--- config.mk ---
export PLATFORM = ihp-sg13g2
export DESIGN_NAME = lcd_capture_flat
export DESIGN_NICKNAME = d
export VERILOG_FILES = /design/src/rtl/lcd_capture_pkg.sv /design/src/rtl/lcd_capture_if.sv /design/src/rtl/lcd_capture_px_pack4.sv /design/src/rtl/lcd_capture.sv /design/src/flat_wrapper.sv
export SDC_FILE = /design/constraint.sdc
export NUM_CORES = 1
export LEC_CHECK = 0
export BUFFER_PORTS_ARGS = -buffer_cell sg13g2_buf_1
export CAP_MARGIN = 25
export CELL_PAD_IN_SITES_DETAIL_PLACEMENT = 0
export CELL_PAD_IN_SITES_GLOBAL_PLACEMENT = 1
export CORE_MARGIN = 20
export CORE_UTILIZATION = 52
export CTS_BUF_LIST = sg13g2_buf_16
export DETAILED_ROUTE_END_ITERATION = 16
export GPL_TIMING_DRIVEN = 0
export PLACE_DENSITY = 0.95
export SLEW_MARGIN = 20
export SYNTH_ARGS = -nofsm -noshare
export SYNTH_HDL_FRONTEND = slang
export SYNTH_HIERARCHICAL = 1
export SYNTH_SLANG_ARGS = --single-unit
--- constraint.sdc ---
create_clock -name clk -period 3.6 [get_ports clk]
set_input_delay 0.72 -clock clk [delete_from_list [all_inputs] [get_ports clk]]
set_output_delay 0.72 -clock clk [all_outputs]
set_load 0.01 [all_outputs]
--- src/rtl/lcd_capture_pkg.sv ---
// Shared types and sizing for the LCD capture block.
//   DEF_H_PIXELS / DEF_V_LINES : default active frame geometry
//   FB_BYTES                   : bytes per frame bank (4 pixels per byte)
//   OFS_W / FB_AW              : byte-offset width and full bank+offset width
//   Y_W                        : line counter width (saturates, so V_LINES < 255)
//   lcd_shade_t                : 2-bit pixel shade
//   cap_state_t                : capture FSM states
package lcd_capture_pkg;

    localparam int unsigned DEF_H_PIXELS = 160;
    localparam int unsigned DEF_V_LINES  = 144;
    localparam int unsigned FB_BYTES     = DEF_H_PIXELS / 4 * DEF_V_LINES;
    localparam int unsigned OFS_W        = 13;
    localparam int unsigned FB_AW        = OFS_W + 1;
    localparam int unsigned Y_W          = 8;

    typedef enum logic [1:0] {
        SHADE_0 = 2'd0,
        SHADE_1 = 2'd1,
        SHADE_2 = 2'd2,
        SHADE_3 = 2'd3
    } lcd_shade_t;

    typedef enum logic {
        WAIT_VSYNC = 1'b0,
        CAPTURE    = 1'b1
    } cap_state_t;

endpackage

--- src/rtl/lcd_capture_if.sv ---
// LCD stream in, framebuffer write port out.
//   lcd_vsync/lcd_hsync/lcd_pixel/lcd_color : PPU pixel stream
//   fb_addr/fb_data/fb_we                   : framebuffer byte write
//   master : stream source / framebuffer sink side
//   slave  : the capture block
interface lcd_capture_if;
    import lcd_capture_pkg::*;

    logic             lcd_vsync;
    logic             lcd_hsync;
    logic             lcd_pixel;
    lcd_shade_t       lcd_color;
    logic [FB_AW-1:0] fb_addr;
    logic [7:0]       fb_data;
    logic             fb_we;

    modport master (
        output lcd_vsync, lcd_hsync, lcd_pixel, lcd_color,
        input  fb_addr, fb_data, fb_we
    );

    modport slave (
        input  lcd_vsync, lcd_hsync, lcd_pixel, lcd_color,
        output fb_addr, fb_data, fb_we
    );

endinterface

--- src/rtl/lcd_capture_px_pack4.sv ---
// Packs up to four 2bpp pixels into a byte, leftmost pixel in [7:6].
//   clk, rst : clock, async active-low reset
//   push     : accept color into the next free slot
//   flush    : emit whatever is pending (zero-padded), including this push
//   emit_c   : a byte is complete this cycle (full, or flushed partial)
//   byte_c   : that byte
module px_pack4
    import lcd_capture_pkg::*;
(
    input  logic       clk,
    input  logic       rst,
    input  logic       push,
    input  logic       flush,
    input  lcd_shade_t color,
    output logic       emit_c,
    output logic [7:0] byte_c
);

    logic [1:0] cnt;
    logic [7:0] slots;
    logic [2:0] pos_c;

    // Unfilled slots are always zero, so a flushed partial byte is already padded.
    always_comb begin
        pos_c  = 3'd6 - {cnt, 1'b0};
        byte_c = slots;
        if (push) begin
            byte_c[pos_c +: 2] = color;
        end
        emit_c = flush ? (push || (cnt != 2'd0)) : (push && (cnt == 2'd3));
    end

    always_ff @(posedge clk or negedge rst) begin
        if (!rst) begin
            cnt   <= 2'd0;
            slots <= 8'd0;
        end else if (emit_c) begin
            cnt   <= 2'd0;
            slots <= 8'd0;
        end else if (push) begin
            cnt   <= cnt + 2'd1;
            slots <= byte_c;
        end
    end

endmodule

--- src/rtl/lcd_capture.sv ---
// Captures the PPU LCD stream into a double-buffered 2bpp framebuffer.
//   clk, rst    : clock, async active-low reset
//   lcd         : stream in / framebuffer write out (slave side)
//   err_clr     : clears sticky error flags (a new error wins)
//   fb_front    : bank holding the last complete frame
//   frame_done  : one-cycle pulse on frame commit
//   err_short   : sticky, a line ended before H_PIXELS pixels
//   err_long    : sticky, pixel dropped outside the active area
//   err_frame   : sticky, vsync arrived with line count != V_LINES
module lcd_capture
    import lcd_capture_pkg::*;
#(
    parameter int unsigned H_PIXELS = DEF_H_PIXELS,
    parameter int unsigned V_LINES  = DEF_V_LINES
) (
    input  logic          clk,
    input  logic          rst,
    lcd_capture_if.slave  lcd,
    input  logic          err_clr,
    output logic          fb_front,
    output logic          frame_done,
    output logic          err_short,
    output logic          err_long,
    output logic          err_frame
);

    localparam int unsigned X_W = $clog2(H_PIXELS + 1);
    localparam logic [X_W-1:0]   X_MAX      = X_W'(H_PIXELS);
    localparam logic [Y_W-1:0]   Y_FULL     = Y_W'(V_LINES);
    localparam logic [OFS_W-1:0] LINE_BYTES = OFS_W'(H_PIXELS / 4);

    cap_state_t       state;
    logic             vs_q;
    logic             hs_q;
    logic [X_W-1:0]   x;
    logic [Y_W-1:0]   y;
    logic [OFS_W-1:0] line_base;
    logic             wr_bank;

    logic             vs_rise_c;
    logic             hs_rise_c;
    logic             capturing_c;
    logic             in_frame_c;
    logic             push_c;
    logic             drop_c;
    logic             flush_c;
    logic [X_W-1:0]   x_next_c;
    logic [OFS_W-1:0] offset_c;
    logic             frame_ok_c;
    logic             short_set_c;
    logic             commit_c;
    logic             frame_set_c;
    logic             emit_c;
    logic [7:0]       byte_c;

    // Event decode; pixel is handled first, then the line/frame boundary.
    always_comb begin
        vs_rise_c   = lcd.lcd_vsync & ~vs_q;
        hs_rise_c   = lcd.lcd_hsync & ~hs_q;
        capturing_c = (state == CAPTURE);
        in_frame_c  = (x < X_MAX) && (y < Y_FULL);
        push_c      = capturing_c & lcd.lcd_pixel & in_frame_c;
        drop_c      = capturing_c & lcd.lcd_pixel & ~in_frame_c;
        flush_c     = capturing_c & (vs_rise_c | hs_rise_c);
        x_next_c    = x + X_W'(push_c);
        // x before this pixel's increment indexes the byte being completed.
        offset_c    = line_base + OFS_W'(x >> 2);
        frame_ok_c  = (y == Y_FULL);
        short_set_c = capturing_c & hs_rise_c & ~vs_rise_c & (x_next_c < X_MAX);
        commit_c    = capturing_c & vs_rise_c & frame_ok_c;
        frame_set_c = capturing_c & vs_rise_c & ~frame_ok_c;
    end

    px_pack4 u_pack (
        .clk    (clk),
        .rst    (rst),
        .push   (push_c),
        .flush  (flush_c),
        .color  (lcd.lcd_color),
        .emit_c (emit_c),
        .byte_c (byte_c)
    );

    // FSM, counters, bank and error flags.
    always_ff @(posedge clk or negedge rst) begin
        if (!rst) begin
            state       <= WAIT_VSYNC;
            vs_q        <= 1'b1;
            hs_q        <= 1'b1;
            x           <= '0;
            y           <= '0;
            line_base   <= '0;
            wr_bank     <= 1'b0;
            lcd.fb_we   <= 1'b0;
            lcd.fb_addr <= '0;
            lcd.fb_data <= 8'd0;
            frame_done  <= 1'b0;
            err_short   <= 1'b0;
            err_long    <= 1'b0;
            err_frame   <= 1'b0;
        end else begin
            vs_q       <= lcd.lcd_vsync;
            hs_q       <= lcd.lcd_hsync;
            lcd.fb_we  <= emit_c;
            if (emit_c) begin
                lcd.fb_addr <= {wr_bank, offset_c};
                lcd.fb_data <= byte_c;
            end
            frame_done <= commit_c;
            err_short  <= short_set_c | (err_short & ~err_clr);
            err_long   <= drop_c      | (err_long  & ~err_clr);
            err_frame  <= frame_set_c | (err_frame & ~err_clr);

            case (state)
                WAIT_VSYNC: begin
                    if (vs_rise_c) begin
                        state <= CAPTURE;
                    end
                end
                CAPTURE: begin
                    if (vs_rise_c) begin
                        if (frame_ok_c) begin
                            wr_bank <= ~wr_bank;
                        end
                        x         <= '0;
                        y         <= '0;
                        line_base <= '0;
                    end else if (hs_rise_c) begin
                        x <= '0;
                        if (y != '1) begin
                            y <= y + Y_W'(1);
                        end
                        // Stop advancing past the last line so the base never wraps.
                        if (y < Y_FULL) begin
                            line_base <= line_base + LINE_BYTES;
                        end
                    end else begin
                        x <= x_next_c;
                    end
                end
            endcase
        end
    end

    assign fb_front = ~wr_bank;

endmodule

--- src/flat_wrapper.sv ---
// flat-port wrapper written by rule: the top's interface ports become plain ports
module lcd_capture_flat import lcd_capture_pkg::*;
#(
    parameter int unsigned H_PIXELS = DEF_H_PIXELS,
    parameter int unsigned V_LINES  = DEF_V_LINES
)
  (clk, rst, err_clr, fb_front, frame_done, err_short, err_long, err_frame, lcd_lcd_vsync, lcd_lcd_hsync, lcd_lcd_pixel, lcd_lcd_color, lcd_fb_addr, lcd_fb_data, lcd_fb_we);
  lcd_capture_if lcd_i ();
  input  logic clk;
  input  logic rst;
  input  logic err_clr;
  output logic fb_front;
  output logic frame_done;
  output logic err_short;
  output logic err_long;
  output logic err_frame;
  input wire logic [$bits(lcd_i.lcd_vsync)-1:0] lcd_lcd_vsync;
  input wire logic [$bits(lcd_i.lcd_hsync)-1:0] lcd_lcd_hsync;
  input wire logic [$bits(lcd_i.lcd_pixel)-1:0] lcd_lcd_pixel;
  input wire logic [$bits(lcd_i.lcd_color)-1:0] lcd_lcd_color;
  output wire logic [$bits(lcd_i.fb_addr)-1:0] lcd_fb_addr;
  output wire logic [$bits(lcd_i.fb_data)-1:0] lcd_fb_data;
  output wire logic [$bits(lcd_i.fb_we)-1:0] lcd_fb_we;
  assign lcd_i.lcd_vsync = lcd_lcd_vsync;
  assign lcd_i.lcd_hsync = lcd_lcd_hsync;
  assign lcd_i.lcd_pixel = lcd_lcd_pixel;
  assign lcd_i.lcd_color = lcd_lcd_color;
  assign lcd_fb_addr = lcd_i.fb_addr;
  assign lcd_fb_data = lcd_i.fb_data;
  assign lcd_fb_we = lcd_i.fb_we;
  lcd_capture #(.H_PIXELS(H_PIXELS), .V_LINES(V_LINES)) u_core (.clk(clk), .rst(rst), .lcd(lcd_i), .err_clr(err_clr), .fb_front(fb_front), .frame_done(frame_done), .err_short(err_short), .err_long(err_long), .err_frame(err_frame));
endmodule
Yosys cells after proc, flatten, opt, wreduce, memory -nomap -nowiden
Cells that the tools add are included.
- logic and storage cells: 85
- bits in registers: 70
- equal/unequal tests: 3
- magnitude comparators: 3
- add/subtract/negate cells: 7
- reductions and logical operators: 11
- bitwise logic cells: 26
- mux-type cells: 17
- shifts and indexed selects: 2
- operator list (kind ; count):
    $mux W8 ; 8
    $mux W13 ; 3
    $lt A8 B8 Y1 const B ; 3
    $and A1 B1 Y1 ; 15
    $add A13 B6 Y13 ; 1
    $add A13 B6 Y13 const B ; 1
    $reduce_bool A2 Y1 ; 5
    $reduce_and A3 Y1 ; 3
    $add A8 B1 Y8 ; 1
    $add A8 B1 Y8 const B ; 1
    $bwmux W8 ; 1
    $eq A8 B8 Y1 const B ; 1
    $ne A8 B8 Y1 const B ; 1
    $shift A2 B5 Y8 const A ; 1
    $shiftx A2 B5 Y8 ; 1
    $not A1 Y1 ; 7
    $neg A3 Y5 ; 1
    $mux W2 ; 2
    $or A1 B1 Y1 ; 4
    $mux W1 ; 3
    $sub A3 B3 Y3 const A ; 1
    $add A2 B1 Y2 const B ; 1
    $eq A2 B2 Y1 const B ; 1
    $logic_and A1 B1 Y1 ; 2
    $logic_or A1 B1 Y1 ; 1

Longest topological paths before layout
Gate-level depths: netlist of the first run.
- word-level depth: 7
- gate-level depth with buffers: 12

By module
The synthesis of the first run kept the hierarchy.
- modules (own cells, without submodules) (module ; times used ; cells an instance ; area each (um2) ; sequential area each (um2)):
    lcd_capture ; 1 ; 283 ; 5154.5 ; 2792.4
    px_pack4 ; 1 ; 72 ; 1191.9 ; 489.9

Least setup slack after synthesis of the first run
No wires, ideal clock.
- path type: input port to flip-flop
- start: in lcd_lcd_hsync
- end: reg, netlist name u_core/lcd.fb_addr[1]
- arrival time: 2.022 ns
- data required time: 3.478 ns
- slack: 1.457 ns
- stages: 9
- path through: a22oi_1 -> nor2_1 -> buf_1 -> buf_4 -> a22oi_1 -> inv_1 -> buf_1 -> buf_1 -> mux2_1
- longest elaborated chain between the ends: 4
- ends and longest elaborated chain (item ; RTL line ; text):
    from (decl) ; flat_wrapper.sv:18 ; input wire logic [$bits(lcd_i.lcd_hsync)-1:0] lcd_lcd_hsync;
    $and A1 B1 Y1 ; lcd_capture.sv:59 ; hs_rise_c = lcd.lcd_hsync & ~hs_q;
    $or A1 B1 Y1 ; lcd_capture.sv:64 ; flush_c = capturing_c & (vs_rise_c | hs_rise_c);
    $and A1 B1 Y1 ; lcd_capture.sv:64 ;
    via u_core.flush_c ; lcd_capture.sv:46 ; logic flush_c;
    $mux W1 ; lcd_capture_px_pack4.sv:30 ; emit_c = flush ? (push || (cnt != 2'd0)) : (push && (cnt == 2'd3));
    via u_core.emit_c ; lcd_capture.sv:53 ; logic emit_c;
The timed path passes the listed nets, and every way through them passes these cells.
A chain may end at the register's enable or synchronous reset.

Worst setup path in the final report of the first run
- start: in lcd_lcd_hsync
- end: reg, netlist name u_core/lcd.fb_data[4]
- longest elaborated chain between the ends: 4
- ends and longest elaborated chain (item ; RTL line):
    $and A1 B1 Y1 ; lcd_capture.sv:59
    $or A1 B1 Y1 ; lcd_capture.sv:64
    $and A1 B1 Y1 ; lcd_capture.sv:64
    via u_core.flush_c ; lcd_capture.sv:46
    $mux W1 ; lcd_capture_px_pack4.sv:30
    via u_core.emit_c ; lcd_capture.sv:53
The timed path passes the listed nets, and every way through them passes these cells.

==> results of run 1 <==
-- through the flow --
stage                     instance area [um2]  total power [mW]
after floorplan                          6350              1.34
final                                    7660              2.39
after global routing                     7660              2.47
after detailed placement                 6820              1.44
after CTS                                7660              2.41
after global placement                   6600              1.42
-- Yosys cell counts (all sizes together) --
master | instances | area, um2
xnor2 | 13 | 189
nand4 | 9 | 98.0
and2 | 9 | 81.6
mux2 | 27 | 494
nor3 | 5 | 45.4
or2 | 3 | 30.8
inv | 17 | 92.5
nor2 | 33 | 243
nand2b | 5 | 45.4
a221oi | 2 | 29.0
dfrbpq | 67 | 3280
nand2 | 37 | 276
xor2 | 8 | 116
nand3 | 17 | 154
buf | 16 | 254
a21o | 9 | 114
a21oi | 22 | 205
and4 | 3 | 45.4
o21ai | 24 | 218
and3 | 6 | 76.2
a22oi | 8 | 86.8
nor4 | 3 | 32.7
nand3b | 3 | 38.1
nor2b | 6 | 61.7
or3 | 3 | 38.1
-- flip-flops by register name, indices dropped and copies added (netlist names), 2 cells and up --
register / flops
u_core/u_pack/cnt: 2
u_core/x: 8
u_core/y: 8
u_core/lcd.fb_addr: 14
u_core/u_pack/slots: 8
u_core/lcd.fb_data: 8
u_core/line_base: 10
-- worst paths after layout --
check	start	to	slack (ns)	cells after the start
min in group asynchronous	rst	u_core/lcd.fb_addr[7]$_DFFE_PN0P_	0.81	2
min	u_core/u_pack/slots[1]$_DFFE_PN0P_	u_core/u_pack/slots[1]$_DFFE_PN0P_	0.28	1
max in group asynchronous	rst	u_core/u_pack/slots[0]$_DFFE_PN0P_	2.04	5
max	lcd_lcd_hsync	u_core/lcd.fb_data[4]$_DFFE_PN0P_	0.81	14
max reg2reg	u_core/x[6]$_DFFE_PN0P_	u_core/lcd.fb_data[4]$_DFFE_PN0P_	0.88	16
min reg2reg	u_core/u_pack/slots[1]$_DFFE_PN0P_	u_core/u_pack/slots[1]$_DFFE_PN0P_	0.28	1
-- cell families after synthesis --
logic type	synth area share, %
multiplexers	7.78
buffers and inverters	5.46
AO/OA/AOI/OAI	10.3
flip-flops	51.7
AND/OR/NAND/NOR	20.0
XOR/XNOR	4.80
-- critical path, stage by stage --
cell and delay, ns:
buf_1 0.08, a22oi_1 0.12, nor2_1 0.14, buf_1 0.10
buf_1 0.15, buf_4 0.14, buf_1 0.16, a22oi_1 0.16
inv_1 0.14, buf_1 0.12, buf_1 0.21, buf_1 0.15
buf_1 0.26, mux2_1 0.23
-- layer usage --
layer	wire length, um	vias up	global-route usage [%]
Metal1	-	1464	-
Metal2	6070	1294	17.9
Metal3	4910	52	11.4
Metal4	202	2	0.0621
Metal5	6	-	0
-- cell type report --
| type | instances | share of cell area (%) |
|---|---|---|
| inverter | 17 | 1.21 |
| sequential | 67 | 42.8 |
| buffer | 16 | 3.32 |
| clock buffer | 17 | 10.1 |
| timing repair buffer | 65 | 6.16 |
| multi-input combinational | 255 | 35.5 |
| clock inverter | 13 | 0.924 |
-- placed cells by master, fill, tap and decap left out, types with 3 or more instances in the layout --
master / count
buf_16: 18
nand4_1: 9
inv_1: 30
mux2_1: 25
nor2b_1: 4
nor2_1: 32
buf_2: 3
nand2_1: 35
nand3b_1: 3
nor3_1: 5
xor2_1: 8
and2_1: 9
a21oi_1: 21
nand3_1: 17
buf_1: 69
o21ai_1: 24
xnor2_1: 13
dfrbpq_1: 67
or3_1: 3
buf_8: 4
nand2b_1: 5
a21o_1: 9
buf_4: 4
and3_1: 6
a22oi_1: 8
nor4_1: 3
-- power groups by stage --
stage               clock network, mW  registers (mW)  logic (mW)
CTS                             0.973            1.18       0.256
finish                          0.964            1.18       0.252
global placement                    0            1.18       0.234
detailed placement                  0            1.18       0.254
global route                     1.01            1.19       0.280
floorplan                           0            1.19       0.152
==> flow_summary.toml, run 1 <==
[clock_tree]
cts_made_buffers = 17
cts-root-buf = "buf_16"
clk_pin_slew_ns = 0.02
cts_resized = 0
clkLatencyLatePin_ns = 0.22
ctsHoldBuffers = 0
cts_tree = "done"
clock-sinks = 67
ctsLongestPathBuffers = 2
h-tree-depth = 4
post_cts.repair.setup_buffers = 0

[finish]
synthToLayoutAreaGrowth_pct = 20.7
postLayoutCoreUtil_pct = 65.8
nFillCells = 568
regArea_um2 = 3280
antenna_cells = 0
final_layout_size_suffix_gt1_share_pct = 8.89
layout.nets = 447
finalNonFillerCells = 450
multi_input_area_um2 = 2720

[placed_design]
portBuffers = 35
placed_cells = 420
gp_congestion = 0.489
post-place-ws_ns = 0.625
hpwl_um = 8370

[worst_setup_path]
arrival_ns = 2.87
endpoint_kind = "register"
cp-start-kind = "input pin"
worstPathRequired_ns = 3.69
worstPathMaxFanout = 8
critPathKind = "input pin to register"

[drt]
wire_per_inst_um = 24.9
vias_per_cell = 6.25
drt-initial-drc-count = 152
vias = 2812
ant_nets = 0
route.detailed.drc = 0
wl_um = 11200
dr.pass1.iters = 4

[outcome]
outcome = "complete, but fails checks"
violations = "fanout limit"

[timing]
setup_viol = 0
relSlewSlack_pct = 83.8
slew_violations = 0
max_freq_mhz = 359
finalHoldViolCount = 0
whs_ns = 0.279
fin_crit_sh_pct = 77.4
skew_ns = 0.0104
rsz0062_at_grt = "no"
final.min_clock_period_ns = 2.79
tns_ns = 0
worst_pin_slew_ns = 0.406
drv_fanout = 1
fin_ws_ns = 0.815

[pwr]
p_sw_share_pct = 18.8
pwr-share-clk_pct = 40.3
pwr-share-seq_pct = 49.2
peakVddDrop_v = 0.00248
internal_power_mw = 1.94
leakage_nw = 302
switching_power_mw = 0.450
power_frac_comb_pct = 10.5
pwr_density_cell_nw_per_um2 = 313

[global_route]
antenna_found_initial = 0
track_usage_pct = 7.16
grt_pass1_vias = 2902
overflow = 0
grt_max_degree = 17
grt_pass1_wl_um = 18100

[floorplan]
core_area_um2 = 11600
die_h_um = 150
num_rows = 28
die_w_um = 150
die_area_um2 = 22600
ioPinCount = 36
tap_cells = 0
initial_core_util_pct = 54.6

[logic_synthesis]
syn_nets = 363
syn_inst = 355
synth_cell_types = 36
synthesis.area_um2 = 6350
yosysWarnings = 5
syn_area_per_cell_um2 = 17.9
ys_ff_latch = 67
ys_seq_area_share_pct = 51.7

[min_path]
min_path_type = "register to register"

[flow_run]
max_cap_violations = 0
Note: power is estimated with default switching activity, not from simulation.
==> inputs of run 2 (changes only) <==
CORE_UTILIZATION = 48   (was 52)
PLACE_DENSITY = 0.93   (was 0.95)
clock period = 2.8 ns   (was 3.6 ns; I/O delays follow)
==> flow_summary.toml, run 2 (synthesis results as in run 1) <==
[worst_setup_path]
critPathKind = "register to register"
cp-start-kind = "register"
endpoint_kind = "register"
slowest_stage = "mux2_1"
arrival_ns = 2.62
worstPathRequired_ns = 2.89
worstPathMaxFanout = 8
crit_end = "u_core/lcd.fb_addr[4]$_DFFE_PN0P_"
cp-startpoint = "u_core/x[6]$_DFFE_PN0P_"
reg2reg_depth = 16
crit-reg2reg-launch = "u_core/x[6]$_DFFE_PN0P_"
cp_top_family = "buffers and inverters"
crit_chain = "buf_8 > buf_1 > or2_2 > a221oi_1 > buf_2 > buf_1 > buf_8 > buf_1 > a21o_1 > a22oi_1 > inv_1 > buf_1 > buf_2 > buf_1 > buf_2 > mux2_1"
r2r-end = "u_core/lcd.fb_addr[4]$_DFFE_PN0P_"
cp.depth = 16
r2r_slack_ns = 0.27
cp_num_buf_inv = 11
worst_path_largest_cell_delay_ns = 0.19
crit_top_cell = "buf_1"

[clock_tree]
clk_pin_slew_ns = 0.02
h-tree-depth = 4
cts_tree = "done"
post_cts.repair.setup_buffers = 0
cts_made_buffers = 17
ctsLongestPathBuffers = 2
ctsHoldBuffers = 0
cts_resized = 0
cts-root-buf = "buf_16"
clkLatencyLatePin_ns = 0.21
clock-sinks = 67

[global_route]
antenna_found_initial = 0
grt_pass1_wl_um = 17900
track_usage_pct = 6.61
grt_pass1_vias = 2826
overflow = 0
grt_max_degree = 17

[drt]
vias_per_cell = 6.13
dr.pass1.iters = 4
wire_per_inst_um = 24.8
route.detailed.drc = 0
ant_nets = 0
wl_um = 11100
vias = 2760
drt-initial-drc-count = 210

[pwr]
pwr_density_cell_nw_per_um2 = 401
peakVddDrop_v = 0.00525
leakage_nw = 363
total_power_mw = 3.07

[finish]
largestRegisters = "u_core/lcd.fb_addr (14), u_core/line_base (10)"
finalNonFillerCells = 450
top_register = "u_core/lcd.fb_addr"
final_cell_mix = "buf_1, dfrbpq_1, nand2_1"
largest_reg_flops = 14
synthToLayoutAreaGrowth_pct = 20.8
layout.nets = 447
antenna_cells = 0
final_layout_size_suffix_gt1_share_pct = 9.33

[floorplan]
initial_core_util_pct = 50.5
core_area_um2 = 12600
tap_cells = 0
die_w_um = 155
die_h_um = 155
ioPinCount = 36
num_rows = 29
die_area_um2 = 24000

[placed_design]
hpwl_um = 8390
gp_congestion = 0.494
placed_cells = 420
portBuffers = 35

[timing]
finalHoldViolCount = 0
relSlewSlack_pct = 83.1
max_freq_mhz = 395
rsz0062_at_grt = "no"
worst_pin_slew_ns = 0.424
whs_ns = 0.282
drv_fanout = 1
final.min_clock_period_ns = 2.53
setup_viol = 0
fin_crit_sh_pct = 90.4
slew_violations = 0
skew_ns = 0.0101

[outcome]
outcome = "complete, but fails checks"
violations = "fanout limit"

[min_path]
hold_depth = 1
min_path_type = "register to register"

[flow_run]
max_cap_violations = 0
run 2: where the power goes:
part           switching, mW  internal (mW)
registers             0.0540           1.46
clock network          0.348          0.888
logic                  0.170          0.154
run 2: per-layer routing:
metal   routed length, um  track usage [%]
Metal2               6080             17.3
Metal3               4890             10.0
Metal4                181                0
Metal5                  0                0
run 2: area by class of cell:
class	count	area, um2
multi-input cells	255	2720
inverters	17	92.5
clock buffers	17	771
clock inverters	13	70.8
fillers	617	4910
flip-flops and latches	67	3280
repair buffers	65	475
plain buffers	16	254
run 2: worst min-delay path by stage:
stage	startpoint	end	slack, ns
6_report	u_core/u_pack/slots[0]$_DFFE_PN0P_	u_core/u_pack/slots[0]$_DFFE_PN0P_	0.28
5_1_grt	u_core/u_pack/slots[0]$_DFFE_PN0P_	u_core/u_pack/slots[0]$_DFFE_PN0P_	0.29
4_1_cts	u_core/u_pack/slots[0]$_DFFE_PN0P_	u_core/u_pack/slots[0]$_DFFE_PN0P_	0.28
3_5_place_dp	u_core/u_pack/slots[0]$_DFFE_PN0P_	u_core/u_pack/slots[0]$_DFFE_PN0P_	0.27
3_3_place_gp	u_core/u_pack/slots[0]$_DFFE_PN0P_	u_core/u_pack/slots[0]$_DFFE_PN0P_	0.27
2_1_floorplan	u_core/u_pack/slots[0]$_DFFE_PN0P_	u_core/u_pack/slots[0]$_DFFE_PN0P_	0.25
run 2: stage by stage:
| stage | setup WS [ns] | setup TNS, ns | util [%] | cell area, um2 |
|---|---|---|---|---|
| 2_1_floorplan | 0.817 | 0 | - | 6350 |
| 3_3_place_gp | 0.273 | 0 | 52.5 | 6600 |
| 3_5_place_dp | -0.0111 | -0.0470 | 54.2 | 6820 |
| 4_1_cts | 0.0859 | 0 | 60.9 | 7660 |
| 5_1_grt | 0.0677 | 0 | 60.9 | 7660 |
| 6_report | 0.269 | 0 | 60.9 | 7660 |
